==> config.mk <==
export PLATFORM = ihp-sg13g2
export DESIGN_NAME = handshake_stream_packer_flat
export DESIGN_NICKNAME = d
export VERILOG_FILES = /design/src/rtl/handshake_stream_packer_if.sv /design/src/rtl/handshake_stream_packer.sv /design/src/flat_wrapper.sv
export SDC_FILE = /design/constraint.sdc
export NUM_CORES = 1
export LEC_CHECK = 0
export BUFFER_PORTS_ARGS = -buffer_cell sg13g2_buf_2
export CAP_MARGIN = 10
export CORE_AREA = 18 18 102 105
export CTS_CLUSTER_SIZE = 5
export DETAILED_ROUTE_END_ITERATION = 12
export DIE_AREA = 0 0 120 123
export GPL_ROUTABILITY_DRIVEN = 0
export PLACE_DENSITY_LB_ADDON = 0.08
export REMOVE_ABC_BUFFERS = 1
export SYNTH_ARGS = -nofsm -noshare
export SYNTH_HDL_FRONTEND = slang
export SYNTH_SLANG_ARGS = --single-unit
==> constraint.sdc <==
create_clock -name clk -period 1.1 [get_ports clk]
set_input_delay 0.055 -clock clk [delete_from_list [all_inputs] [get_ports clk]]
set_output_delay 0.055 -clock clk [all_outputs]
set_load 0.02 [all_outputs]
==> src/rtl/handshake_stream_packer_if.sv <==
// Boundary bundle of the stream packer: narrow input stream in, wide packed stream out.
// Pure wiring: no storage, no latency.
// Backpressure travels on input_ready / output_ready; master is the packer, slave is its environment.
interface handshake_stream_packer_if #(
    parameter int W  = 8,
    parameter int N  = 4,
    parameter int CW = $clog2(N + 1)
);
    logic             input_valid;
    logic             input_ready;
    logic [W-1:0]     input_payload;
    logic             input_last;
    logic             output_valid;
    logic             output_ready;
    logic [N*W-1:0]   output_payload;
    logic [N-1:0]     output_keep;
    logic [CW-1:0]    output_count;
    logic             output_last;

    modport master (
        input  input_valid, input_payload, input_last, output_ready,
        output input_ready, output_valid, output_payload, output_keep,
        output output_count, output_last
    );

    modport slave (
        output input_valid, input_payload, input_last, output_ready,
        input  input_ready, output_valid, output_payload, output_keep,
        input  output_count, output_last
    );
endinterface

==> src/rtl/handshake_stream_packer.sv <==
// Packs up to N consecutive W-bit beats into one N*W-bit beat; input_last closes a group early.
// Latency: packed beat valid the cycle after the closing input fire; full throughput, no bubbles.
// Backpressure: input_ready = !output_valid || output_ready, combinational from the registered output state only.
module handshake_stream_packer #(
    parameter int W  = 8,
    parameter int N  = 4,
    parameter int CW = $clog2(N + 1)
) (
    input  logic                       clk,
    input  logic                       rst,
    handshake_stream_packer_if.master  bus
);
    // Lane index width; a single-lane packer still needs one bit to keep the logic legal.
    localparam int CNTW = (N > 1) ? $clog2(N) : 1;

    logic [N*W-1:0]  r_buf;
    logic [N-1:0]    r_keep;
    logic [CW-1:0]   r_count;
    logic [CNTW-1:0] r_cnt;
    logic            r_valid;
    logic            r_last;

    logic            w_in_rdy;
    logic            w_in_fire;
    logic            w_out_fire;
    logic [CNTW-1:0] w_base;

    logic [N*W-1:0]  w_nxt_buf;
    logic [N-1:0]    w_nxt_keep;
    logic [CW-1:0]   w_nxt_count;
    logic [CNTW-1:0] w_nxt_cnt;
    logic            w_nxt_valid;
    logic            w_nxt_last;

    // Ready while reset is held so upstream never stalls on us; fires during reset are dropped below.
    assign w_in_rdy   = rst || !r_valid || bus.output_ready;
    assign w_in_fire  = bus.input_valid && w_in_rdy;
    assign w_out_fire = r_valid && bus.output_ready;

    // A beat accepted in the same cycle the packed beat leaves starts a fresh group in lane 0.
    assign w_base = w_out_fire ? '0 : r_cnt;

    // Next-state: drain on output fire, then merge any accepted beat on top of the (possibly cleared) buffer.
    always_comb begin
        w_nxt_buf   = r_buf;
        w_nxt_keep  = r_keep;
        w_nxt_count = r_count;
        w_nxt_cnt   = r_cnt;
        w_nxt_valid = r_valid;
        w_nxt_last  = r_last;

        if (w_out_fire) begin
            w_nxt_buf   = '0;
            w_nxt_keep  = '0;
            w_nxt_count = '0;
            w_nxt_cnt   = '0;
            w_nxt_valid = 1'b0;
            w_nxt_last  = 1'b0;
        end

        if (w_in_fire) begin
            w_nxt_buf[w_base*W +: W] = bus.input_payload;
            w_nxt_keep[w_base]       = 1'b1;
            w_nxt_count              = CW'(w_base) + CW'(1);
            if ((w_base == CNTW'(N - 1)) || bus.input_last) begin
                w_nxt_valid = 1'b1;
                w_nxt_last  = bus.input_last;
                w_nxt_cnt   = '0;
            end else begin
                w_nxt_cnt   = w_base + CNTW'(1);
            end
        end
    end

    // State register; reset wipes any partial group so nothing is emitted for it.
    always_ff @(posedge clk) begin
        if (rst) begin
            r_buf   <= '0;
            r_keep  <= '0;
            r_count <= '0;
            r_cnt   <= '0;
            r_valid <= 1'b0;
            r_last  <= 1'b0;
        end else begin
            r_buf   <= w_nxt_buf;
            r_keep  <= w_nxt_keep;
            r_count <= w_nxt_count;
            r_cnt   <= w_nxt_cnt;
            r_valid <= w_nxt_valid;
            r_last  <= w_nxt_last;
        end
    end

    assign bus.input_ready    = w_in_rdy;
    assign bus.output_valid   = r_valid;
    assign bus.output_payload = r_buf;
    assign bus.output_keep    = r_keep;
    assign bus.output_count   = r_count;
    assign bus.output_last    = r_last;
endmodule

==> src/flat_wrapper.sv <==
// flat-port wrapper written by rule: the top's interface ports become plain ports
module handshake_stream_packer_flat 
#(
    parameter int W  = 8,
    parameter int N  = 4,
    parameter int CW = $clog2(N + 1)
)
  (clk, rst, bus_input_valid, bus_input_payload, bus_input_last, bus_output_ready, bus_input_ready, bus_output_valid, bus_output_payload, bus_output_keep, bus_output_count, bus_output_last);
  handshake_stream_packer_if #(.W(W), .N(N), .CW(CW)) bus_i ();
  input  logic clk;
  input  logic rst;
  input wire logic [$bits(bus_i.input_valid)-1:0] bus_input_valid;
  input wire logic [$bits(bus_i.input_payload)-1:0] bus_input_payload;
  input wire logic [$bits(bus_i.input_last)-1:0] bus_input_last;
  input wire logic [$bits(bus_i.output_ready)-1:0] bus_output_ready;
  output wire logic [$bits(bus_i.input_ready)-1:0] bus_input_ready;
  output wire logic [$bits(bus_i.output_valid)-1:0] bus_output_valid;
  output wire logic [$bits(bus_i.output_payload)-1:0] bus_output_payload;
  output wire logic [$bits(bus_i.output_keep)-1:0] bus_output_keep;
  output wire logic [$bits(bus_i.output_count)-1:0] bus_output_count;
  output wire logic [$bits(bus_i.output_last)-1:0] bus_output_last;
  assign bus_i.input_valid = bus_input_valid;
  assign bus_i.input_payload = bus_input_payload;
  assign bus_i.input_last = bus_input_last;
  assign bus_i.output_ready = bus_output_ready;
  assign bus_input_ready = bus_i.input_ready;
  assign bus_output_valid = bus_i.output_valid;
  assign bus_output_payload = bus_i.output_payload;
  assign bus_output_keep = bus_i.output_keep;
  assign bus_output_count = bus_i.output_count;
  assign bus_output_last = bus_i.output_last;
  handshake_stream_packer #(.W(W), .N(N), .CW(CW)) u_core (.clk(clk), .rst(rst), .bus(bus_i));
endmodule
# Yosys cells after proc, flatten, opt, wreduce, memory -nomap -nowiden

Cells that the tools add are included.

Flip-flop bits (word level): 43
Latch bits: 0
RAM bits: 0
Memory bits (read-only): 0
Input bits: 13
Logic and storage cells: 41
Memories kept: 0

Add/subtract/negate cells: 3
$mul: 0
Div/mod/pow operators: 0
Order comparisons: 2
Equality and inequality tests: 1
Shift-type cells: 2
Mux-type cells: 18
Bitwise gates (word level): 1
Reductions and logical operators: 8

Operators by type and width:

| cell                      | count |
|---|---|
| $mux W32                  | 2 |
| $neg A5 Y34               | 1 |
| $shift A8 B34 Y32 const A | 1 |
| $shiftx A8 B34 Y32        | 1 |
| $bwmux W32                | 1 |
| $mux W4                   | 2 |
| $mux W1                   | 7 |
| $mux W2                   | 3 |
| $mux W3                   | 2 |
| $or A4 B4 Y4              | 1 |
| $add A2 B1 Y3 const B     | 1 |
| $logic_and A1 B1 Y1       | 3 |
| $logic_or A1 B1 Y1        | 3 |
| $lt A2 B3 Y1 const B      | 1 |
| $add A2 B1 Y2 const B     | 1 |
| $demux W1 S2              | 1 |
| $eq A2 B2 Y1 const B      | 1 |
| $ge A2 B1 Y1 const B      | 1 |
| $reduce_bool A2 Y1        | 1 |
| $logic_not A1 Y1          | 1 |

# Depth between registers and ports, before layout

Gate-level depths: netlist of run 1.

Word-level depth: 8
Mapped depth: 6
Gate-level depth less buffers: 4

# Worst setup path before layout of run 1

No wires, ideal clock.

Path type: reg2reg
From: register u_core.r_valid, in the netlist u_core.bus.output_valid
To: register u_core.r_cnt[1]
Data arrival time: 0.822 ns
Path slack: 0.155 ns
Cell stages (with the launch flop): 5
Path buffers: 0
Period minus slack after synthesis: 0.945 ns
Cell sequence: dfrbpq_1 nor2b_1 nand2_1 a221oi_1 nor2_1

Elaborated cells between the ends (all ways): 11

RTL lines:

| item                            | RTL line                      | source |
|---|---|---|
| from (decl)                     | handshake_stream_packer.sv:20 | `logic r_valid;` |
| from (signal assigned)          | handshake_stream_packer.sv:89 | `r_valid <= w_nxt_valid;` |
| $logic_not A1 Y1                | handshake_stream_packer.sv:36 | `assign w_in_rdy = rst \|\| !r_valid \|\| bus.output_ready;` |
| $logic_or A1 B1 Y1 (2 in a row) | handshake_stream_packer.sv:36 |  |
| net bus_input_ready             | flat_wrapper.sv:16            | `output wire logic [$bits(bus_i.input_ready)-1:0] bus_input_ready;` |
| $logic_and A1 B1 Y1             | handshake_stream_packer.sv:37 | `assign w_in_fire = bus.input_valid && w_in_rdy;` |
| $mux W2                         | handshake_stream_packer.sv:61 | `if (w_in_fire) begin` |
| to (signal assigned)            | handshake_stream_packer.sv:88 | `r_cnt <= w_nxt_cnt;` |
| to (decl)                       | handshake_stream_packer.sv:19 | `logic [CNTW-1:0] r_cnt;` |

The timed path passes the listed nets, and every way through them passes these cells.
A chain may end at the register's enable or synchronous reset.

# Worst setup path after layout of run 1

From: register u_core.r_valid, in the netlist u_core.bus.output_valid
To: output bus_input_ready

Longest elaborated chain between the ends: 3

RTL lines:

| item                            | RTL line |
|---|---|
| $logic_not A1 Y1                | handshake_stream_packer.sv:36 |
| $logic_or A1 B1 Y1 (2 in a row) | handshake_stream_packer.sv:36 |
| to (decl)                       | flat_wrapper.sv:16 |

Every way passes these cells.

==> summary.md, run 1 <==
| Metric | Value |
|---|---|
| Status | `complete, no violations` |
| Predominant post-synthesis flop cell | `dfrbpq_1` |
| DR WL Metal4 | `between 100 and 150 um` |
| Critical Path Most Common Cell | `buf_2` |
| Max-fanout violation count | `0` |
| Die width | `between 100 and 150 um` |
| HP Class | `in2reg` |
| Clock Latency Late Sink | `between 0.2 and 0.25 ns` |
| Cell chain of the critical path | `buf_2 > nor2b_2 > nand2_2 > buf_2` |
| Pre-CTS WS | `0.105 ns` |
| Number of global-route vias before repair | `around 1800` |
| CTS Root Buffer Type | `buf_4` |
| DR iter-0 viols | `about 70` |
| CTS tree | `built` |
| TNS Setup | `0 ns` |
| Die footprint | `14800 um^2` |
| N_taps | `0` |
| Crit-path max cell delay | `~0.24 ns` |
| Largest net degree at the start of global routing | `9` |
| First-pass GRT wire length | `11400 um` |
| Initial antenna violation count | `0` |
| Vias/cell | `5.16` |
| Internal power | `~2.6 mW` |
| Combinational Power Share | `7.7%` |
| Routed wl Metal3 | `3200 um` |
| Residual DRC | `0` |
| Starting Density | `between 50% and 60%` |
| Mapped Cells | `between 200 and 250` |
| Max-Cap Viols | `0` |
| Unique cell type count in the Yosys netlist | `28` |
| Number of port buffers | `54` |
| Crit share post-route | `93.2%` |
| Fmax | `975 MHz` |
| DRT Pass-1 Iters | `4` |
| Min Hold Slack | `0.00922 ns` |
| HPWL after DPL | `5680 um` |
| Worst Setup End Kind | `output pin` |
| Routed via count | `1693` |
| CP Max Fanout | `8` |
| Inserted Diodes | `0` |
| All-Layer GR Usage | `7.08%` |
| Layout Nets | `about 340` |
| Most frequent cells in the layout | `56 x buf_2, 43 x dfrbpq_1, 43 x tiehi` |
| Crit path DAT | `0.97 ns` |
| Wl on Metal2 | `~3900 um` |
| Sink Count | `43` |
| Sequential share of power | `70.6%` |
| Area after DPL | `4360 um^2` |
| Switching share of power | `17.1%` |
| Placed cells | `311` |
| Final cell area excluding filler cells | `4580 um^2` |
| Clock Skew | `0.00221 ns` |
| Sequential cell area fraction in the yosys report | `58.2%` |
| Peak supply drop | `roughly 6.6 mV` |
| Min Tclk post-route | `1.03 ns` |
| Setup ws final | `0.0745 ns` |
| Clock share of power | `21.7%` |
| Unrepaired setup endpoints after global routing | `no` |
| Num ports | `55` |
| Synthesized cell area | `3620 um^2` |
| Ys Warns | `1` |
| Element type at the critical path start | `flip-flop` |
| Area Overhead vs Synth | `26.7%` |
| Cts bufs inserted | `9` |
| Post-route ant nets | `0` |
| Die extent in y | `123 um` |
| Synthesized area per cell | `16.9 um^2` |
| Net switching power | `0.530 mW` |
| Core Footprint | `6950 um^2` |
| Tot Pwr | `3.10 mW` |
| Leakage | `164 nW` |
| Hold Vio Cnt, Final | `0` |
| Final core utilization | `66.0%` |
| Commonest non-fill, non-tap cell in the layout | `buf_2` |
| Top sig layer | `Metal4` |
| Clk buf depth | `2` |
| Layout Cells excl Fill | `328` |
| Final number of setup-violating endpoints | `0` |
| Gr ovfl total | `0` |
| Relative slew slack | `91.2%` |
| Share of cells above drive strength 1 | `22.9%` |
| Clock transition at path regs | `0.05 ns` |
| Register bit total from synthesis | `43` |
| Row cnt | `22` |
| PwrDens | `676 nW/um^2` |
| Avg WL per Cell | `22.1 um` |
| Worst Tran Pin Value | `roughly 0.22 ns` |
| Worst path slowest cell | `dfrbpq_1` |
| CTS H-tree lvls | `3` |
| Worst Path Required | `1.04 ns` |
| Pins Over Slew Limit | `0` |
| DRT Wirelength | `7250 um` |
| CP Class | `reg2out` |
-- power by group through the flow --
stage | Clock, mW | Sequential (mW) | Combinational [mW]
after CTS | 0.692 | 2.19 | 0.235
after global placement | 0 | 2.21 | 0.229
after global routing | 0.751 | 2.19 | 0.266
final | 0.671 | 2.19 | 0.239
after detailed placement | 0 | 2.22 | 0.232
after floorplan | 0 | 2.24 | 0.0930
-- logic make-up (layout without fill, tap and decap cells) --
group | after synthesis | after routing | share of synthesized area (%)
flops | 43 | 43 | 58.2
compound gates | 57 | 57 | 15.9
buf+inv | 43 | 115 | 8.78
other cells | 1 | 43 | 0.201
simple gates | 69 | 69 | 16.5
xor+xnor | 1 | 1 | 0.401
-- flip-flops by register name, summed over array words and instances (netlist names) --
register / cells
u_core.bus.output_valid: 1
u_core.bus.output_last: 1
u_core.r_cnt: 2
u_core.bus.output_keep: 4
u_core.bus.output_count: 3
u_core.bus.output_payload: 32
-- layer usage --
layer | track usage, % | vias to the layer above
Metal5 | 0 | -
Metal4 | 0 | 0
Metal3 | 11.1 | 26
Metal2 | 17.9 | 744
Metal1 | - | 923
-- path summary, 6_finish.rpt --
kind | depth (start not counted) | endpoint | start | slack [ns]
max | 4 | bus_input_ready | u_core.bus.output_valid$_SDFF_PP0_ | 0.07
min | 3 | u_core.bus.output_payload[13]$_SDFF_PP0_ | bus_input_payload[5] | 0.009
max reg2reg | 5 | u_core.bus.output_payload[1]$_SDFF_PP0_ | u_core.bus.output_valid$_SDFF_PP0_ | 0.09
min reg2reg | 2 | u_core.bus.output_payload[31]$_SDFF_PP0_ | u_core.bus.output_payload[31]$_SDFF_PP0_ | 0.28
-- repair_timing --
action / CTS / global route
hold buffers: 1 / 1
endpoints found under the hold margin: 2 / 1
setup endpoints to repair: 1 / 2
resized for setup: 1 / 1
setup buffers: 0 / 1
-- area by class of cell --
cell class	count	area [um^2]
flip-flops and latches	43	2110
clock buffers	9	131
repair buffers	70	644
inverters	31	169
multi-input cells	127	1190
fillers	381	2360
tie cells	43	312
clock inverters	5	27.2
-- Yosys cell counts, types with 2 or more instances --
cell type,instances,share of area (%)
nand2_1,31,6.2
and2_1,2,0.50
a21oi_2,4,1.6
nor2_1,7,1.4
nor3_1,4,1.0
buf_8,3,2.0
o21ai_1,22,5.5
a221oi_1,2,0.80
nor2b_1,3,0.75
inv_1,31,4.7
nand3_1,9,2.3
a22oi_1,11,3.3
nand4_1,2,0.60
a21oi_1,16,4.0
a21o_1,2,0.70
buf_1,2,0.40
nand2b_1,4,1.0
buf_2,7,1.8
dfrbpq_1,43,58
-- critical path, delay by kind of cell (launching register included) --
kind	cells	cell delay, ns
simple gates	2	0.23
flops	1	0.24
buf+inv	2	0.27
No activity file was read; power rests on OpenSTA's default activity.
==> inputs of run 2 (changes only) <==
--- a/config.mk
+++ b/config.mk
@@ -9,6 +9,6 @@
 export CAP_MARGIN = 10
-export CORE_AREA = 18 18 102 105
+export CORE_AREA = 18 18 99 102
 export CTS_CLUSTER_SIZE = 5
 export DETAILED_ROUTE_END_ITERATION = 12
-export DIE_AREA = 0 0 120 123
+export DIE_AREA = 0 0 117 120
 export GPL_ROUTABILITY_DRIVEN = 0
@@ -16,2 +16,3 @@
 export REMOVE_ABC_BUFFERS = 1
+export SKIP_LAST_GASP = 1
 export SYNTH_ARGS = -nofsm -noshare
==> constraint.sdc (replaced) <==
create_clock -name clk -period 1.26 [get_ports clk]
set_input_delay 0.063 -clock clk [delete_from_list [all_inputs] [get_ports clk]]
set_output_delay 0.063 -clock clk [all_outputs]
set_load 0.005 [all_outputs]
==> run 2 against run 1 <==
Net effect:
- sequential power decreased by 13%
- global-route usage increased by 0.061 points
- clock power decreased by 13%
- worst hold slack improved by 0.0026 ns
- clock skew increased by 0.0031 ns
- highest routed layer unchanged
- via count decreased by 1.8%
- core utilization increased by 4.5 points
- first-iteration DRC count increased by 14%
- design area decreased by 1.5%
- largest cell class unchanged
- sequential cell count unchanged
- die area decreased by 4.9%
- cell count decreased by 1.2%
==> summary.md, run 2 (synthesis results as in run 1) <==
| Metric | Value |
|---|---|
| Leakage | `137 nW (-16%)` |
| Gr ovfl total | `0 (unchanged)` |
| Max-fanout violation count | `0 (unchanged)` |
| Clock Latency Late Sink | `0.23 ns (about the same)` |
| Element type at the critical path start | `flip-flop` |
| R2R Path End | `u_core.bus.output_payload[0]$_SDFF_PP0_` |
| Number of global-route vias before repair | `1698 (-5.1%)` |
| PwrDens | `593 nW/um^2 (-12%)` |
| Relative slew slack | `83.1% (-8.1 points)` |
| Area Overhead vs Synth | `24.7%` |
| Hold-fix buffers at CTS | `0 (-1)` |
| N_taps | `0 (unchanged)` |
| Commonest non-fill, non-tap cell in the layout | `buf_2` |
| Pins Over Slew Limit | `0 (unchanged)` |
| Num ports | `55 (unchanged)` |
| Share of cells above drive strength 1 | `22.2% (-0.64 points)` |
| DR iter-0 viols | `82 (+14%)` |
| Routed via count | `1662 (-1.8%)` |
| Crit share post-route | `89.7%` |
| Slack of the worst reg-to-reg path | `0.17 ns (+0.08 ns)` |
| Worst reg2reg startpoint | `u_core.bus.output_valid$_SDFF_PP0_` |
| Status | `complete, no violations` |
| HPWL after DPL | `5580 um (-1.6%)` |
| Starting Density | `56.5% (+4.4 points)` |
| CP Class | `reg2out` |
| Inserted Diodes | `0 (unchanged)` |
| CTS tree | `built` |
| CP startpoint | `u_core.bus.output_valid$_SDFF_PP0_` |
| Max FFs per register | `32 (unchanged)` |
| Hold Vio Cnt, Final | `0 (unchanged)` |
| Layout Cells excl Fill | `324 (-1.2%)` |
| All-Layer GR Usage | `7.14% (+0.061 points)` |
| CTS H-tree lvls | `3 (unchanged)` |
| Cts bufs inserted | `9 (unchanged)` |
| CTS Root Buffer Type | `buf_4` |
| First-pass GRT wire length | `10700 um (-6.2%)` |
| R2R cell count | `5 (unchanged)` |
| Min Tclk post-route | `1.13 ns` |
| Die footprint | `14000 um^2 (-4.9%)` |
| Post-route ant nets | `0 (unchanged)` |
| DRT Pass-1 Iters | `4 (unchanged)` |
| Crit path DAT | `1.07 ns (+0.10 ns)` |
| Clock transition at path regs | `0.04 ns (about the same)` |
| Vias/cell | `5.13 (-0.62%)` |
| Wl on Metal2 | `4040 um (+2.9%)` |
| Worst Path Required | `1.20 ns (+0.16 ns)` |
| HP Class | `in2reg` |
| Tot Pwr | `2.68 mW (-14%)` |
| Clk buf depth | `2 (unchanged)` |
| Worst Setup End Kind | `output pin` |
| Core Footprint | `6400 um^2 (-7.8%)` |
| Number of port buffers | `54 (unchanged)` |
| Layout Nets | `334 (-1.2%)` |
| Hold Path Stages | `2 (-1)` |
| Clock Skew | `0.00529 ns (+0.00309 ns)` |
| Avg WL per Cell | `21.9 um (-0.94%)` |
| DR WL Metal4 | `60 um (-52%)` |
| Die extent in y | `120 um (-2.4%)` |
| Worst hold start | `rst` |
| Initial antenna violation count | `0 (unchanged)` |
| Worst Tran Pin Value | `0.423 ns (+0.203 ns)` |
| Fmax | `roughly 900 MHz` |
| Post_cts resized | `0 (-1)` |
| Sink Count | `43 (unchanged)` |
| Die width | `117 um (-2.5%)` |
| TNS Setup | `0 ns (unchanged)` |
| Largest net degree at the start of global routing | `9 (unchanged)` |
| Unrepaired setup endpoints after global routing | `no` |
| Residual DRC | `0 (unchanged)` |
| Routed wl Metal3 | `3000 um (-6.4%)` |
| Post-CTS Setup Inserts | `0 (unchanged)` |
| Peak supply drop | `7.52 mV (+15%)` |
| Row cnt | `21 (-4.5%)` |
| Most frequent cells in the layout | `56 x buf_2, 43 x dfrbpq_1, 43 x tiehi` |
| Final number of setup-violating endpoints | `0 (unchanged)` |
| Placed cells | `310 (-0.32%)` |
| CP Max Fanout | `8 (unchanged)` |
| Hold worst-path end | `u_core.bus.output_count[0]$_SDFFE_PP0P_` |
| DRT Wirelength | `7100 um (-2.2%)` |
| Max-Cap Viols | `0 (unchanged)` |
-- run 2: metal layers --
layer	GRT usage (%)	vias to the layer above	share of wire, %
Metal5	0	-	0
Metal4	0	0	0.85
Metal3	10.3	23	42
Metal2	19.7	719	57
Metal1	-	920	-
-- run 2: power breakdown --
part | total (mW) | internal [mW] | switching [mW]
clock network | 0.586 | 0.274 | 0.312
logic | 0.177 | 0.0678 | 0.109
registers | 1.91 | 1.89 | 0.0180
total | 2.68 | 2.24 | 0.439
-- run 2: how the worst max path moves through the flow --
stage / end / slack (ns) / depth (start not counted)
5_1_grt: bus_input_ready / 0.05 / 4
6_report: bus_input_ready / 0.13 / 4
3_5_place_dp: u_core.bus.output_payload[20]$_SDFF_PP0_ / 0.20 / 5
4_1_cts: bus_input_ready / 0.14 / 4
3_3_place_gp: u_core.bus.output_payload[3]$_SDFF_PP0_ / 0.20 / 5
2_1_floorplan: u_core.bus.output_payload[0]$_SDFF_PP0_ / 0.28 / 4
-- run 2: cell type report --
class / count / area (um^2)
fill: 331 / 1890
inverter: 31 / 169
sequential: 43 / 2110
tie: 43 / 312
clock buffer: 9 / 131
clock inverter: 5 / 27.2
multi-input combinational: 127 / 1190
timing repair buffer: 66 / 581
-- run 2: worst max-delay path: stages, from the launching register on --
cell      delay, ns
dfrbpq_1       0.27
buf_2          0.17
nor2b_1        0.17
nand2_1        0.13
buf_2          0.11
-- run 2: through the flow --
stage / util [%] / worst slack, ns / instance area [um^2] / hold WS [ns]
floorplan: - / 0.278 / 3770 / 0.116
global placement: 68.0 / 0.200 / 4350 / 0.250
detailed placement: 68.0 / 0.196 / 4350 / 0.255
CTS: 70.5 / 0.137 / 4510 / 0.00697
global route: 70.5 / 0.0464 / 4510 / 0.00667
finish: 70.5 / 0.130 / 4510 / 0.0118
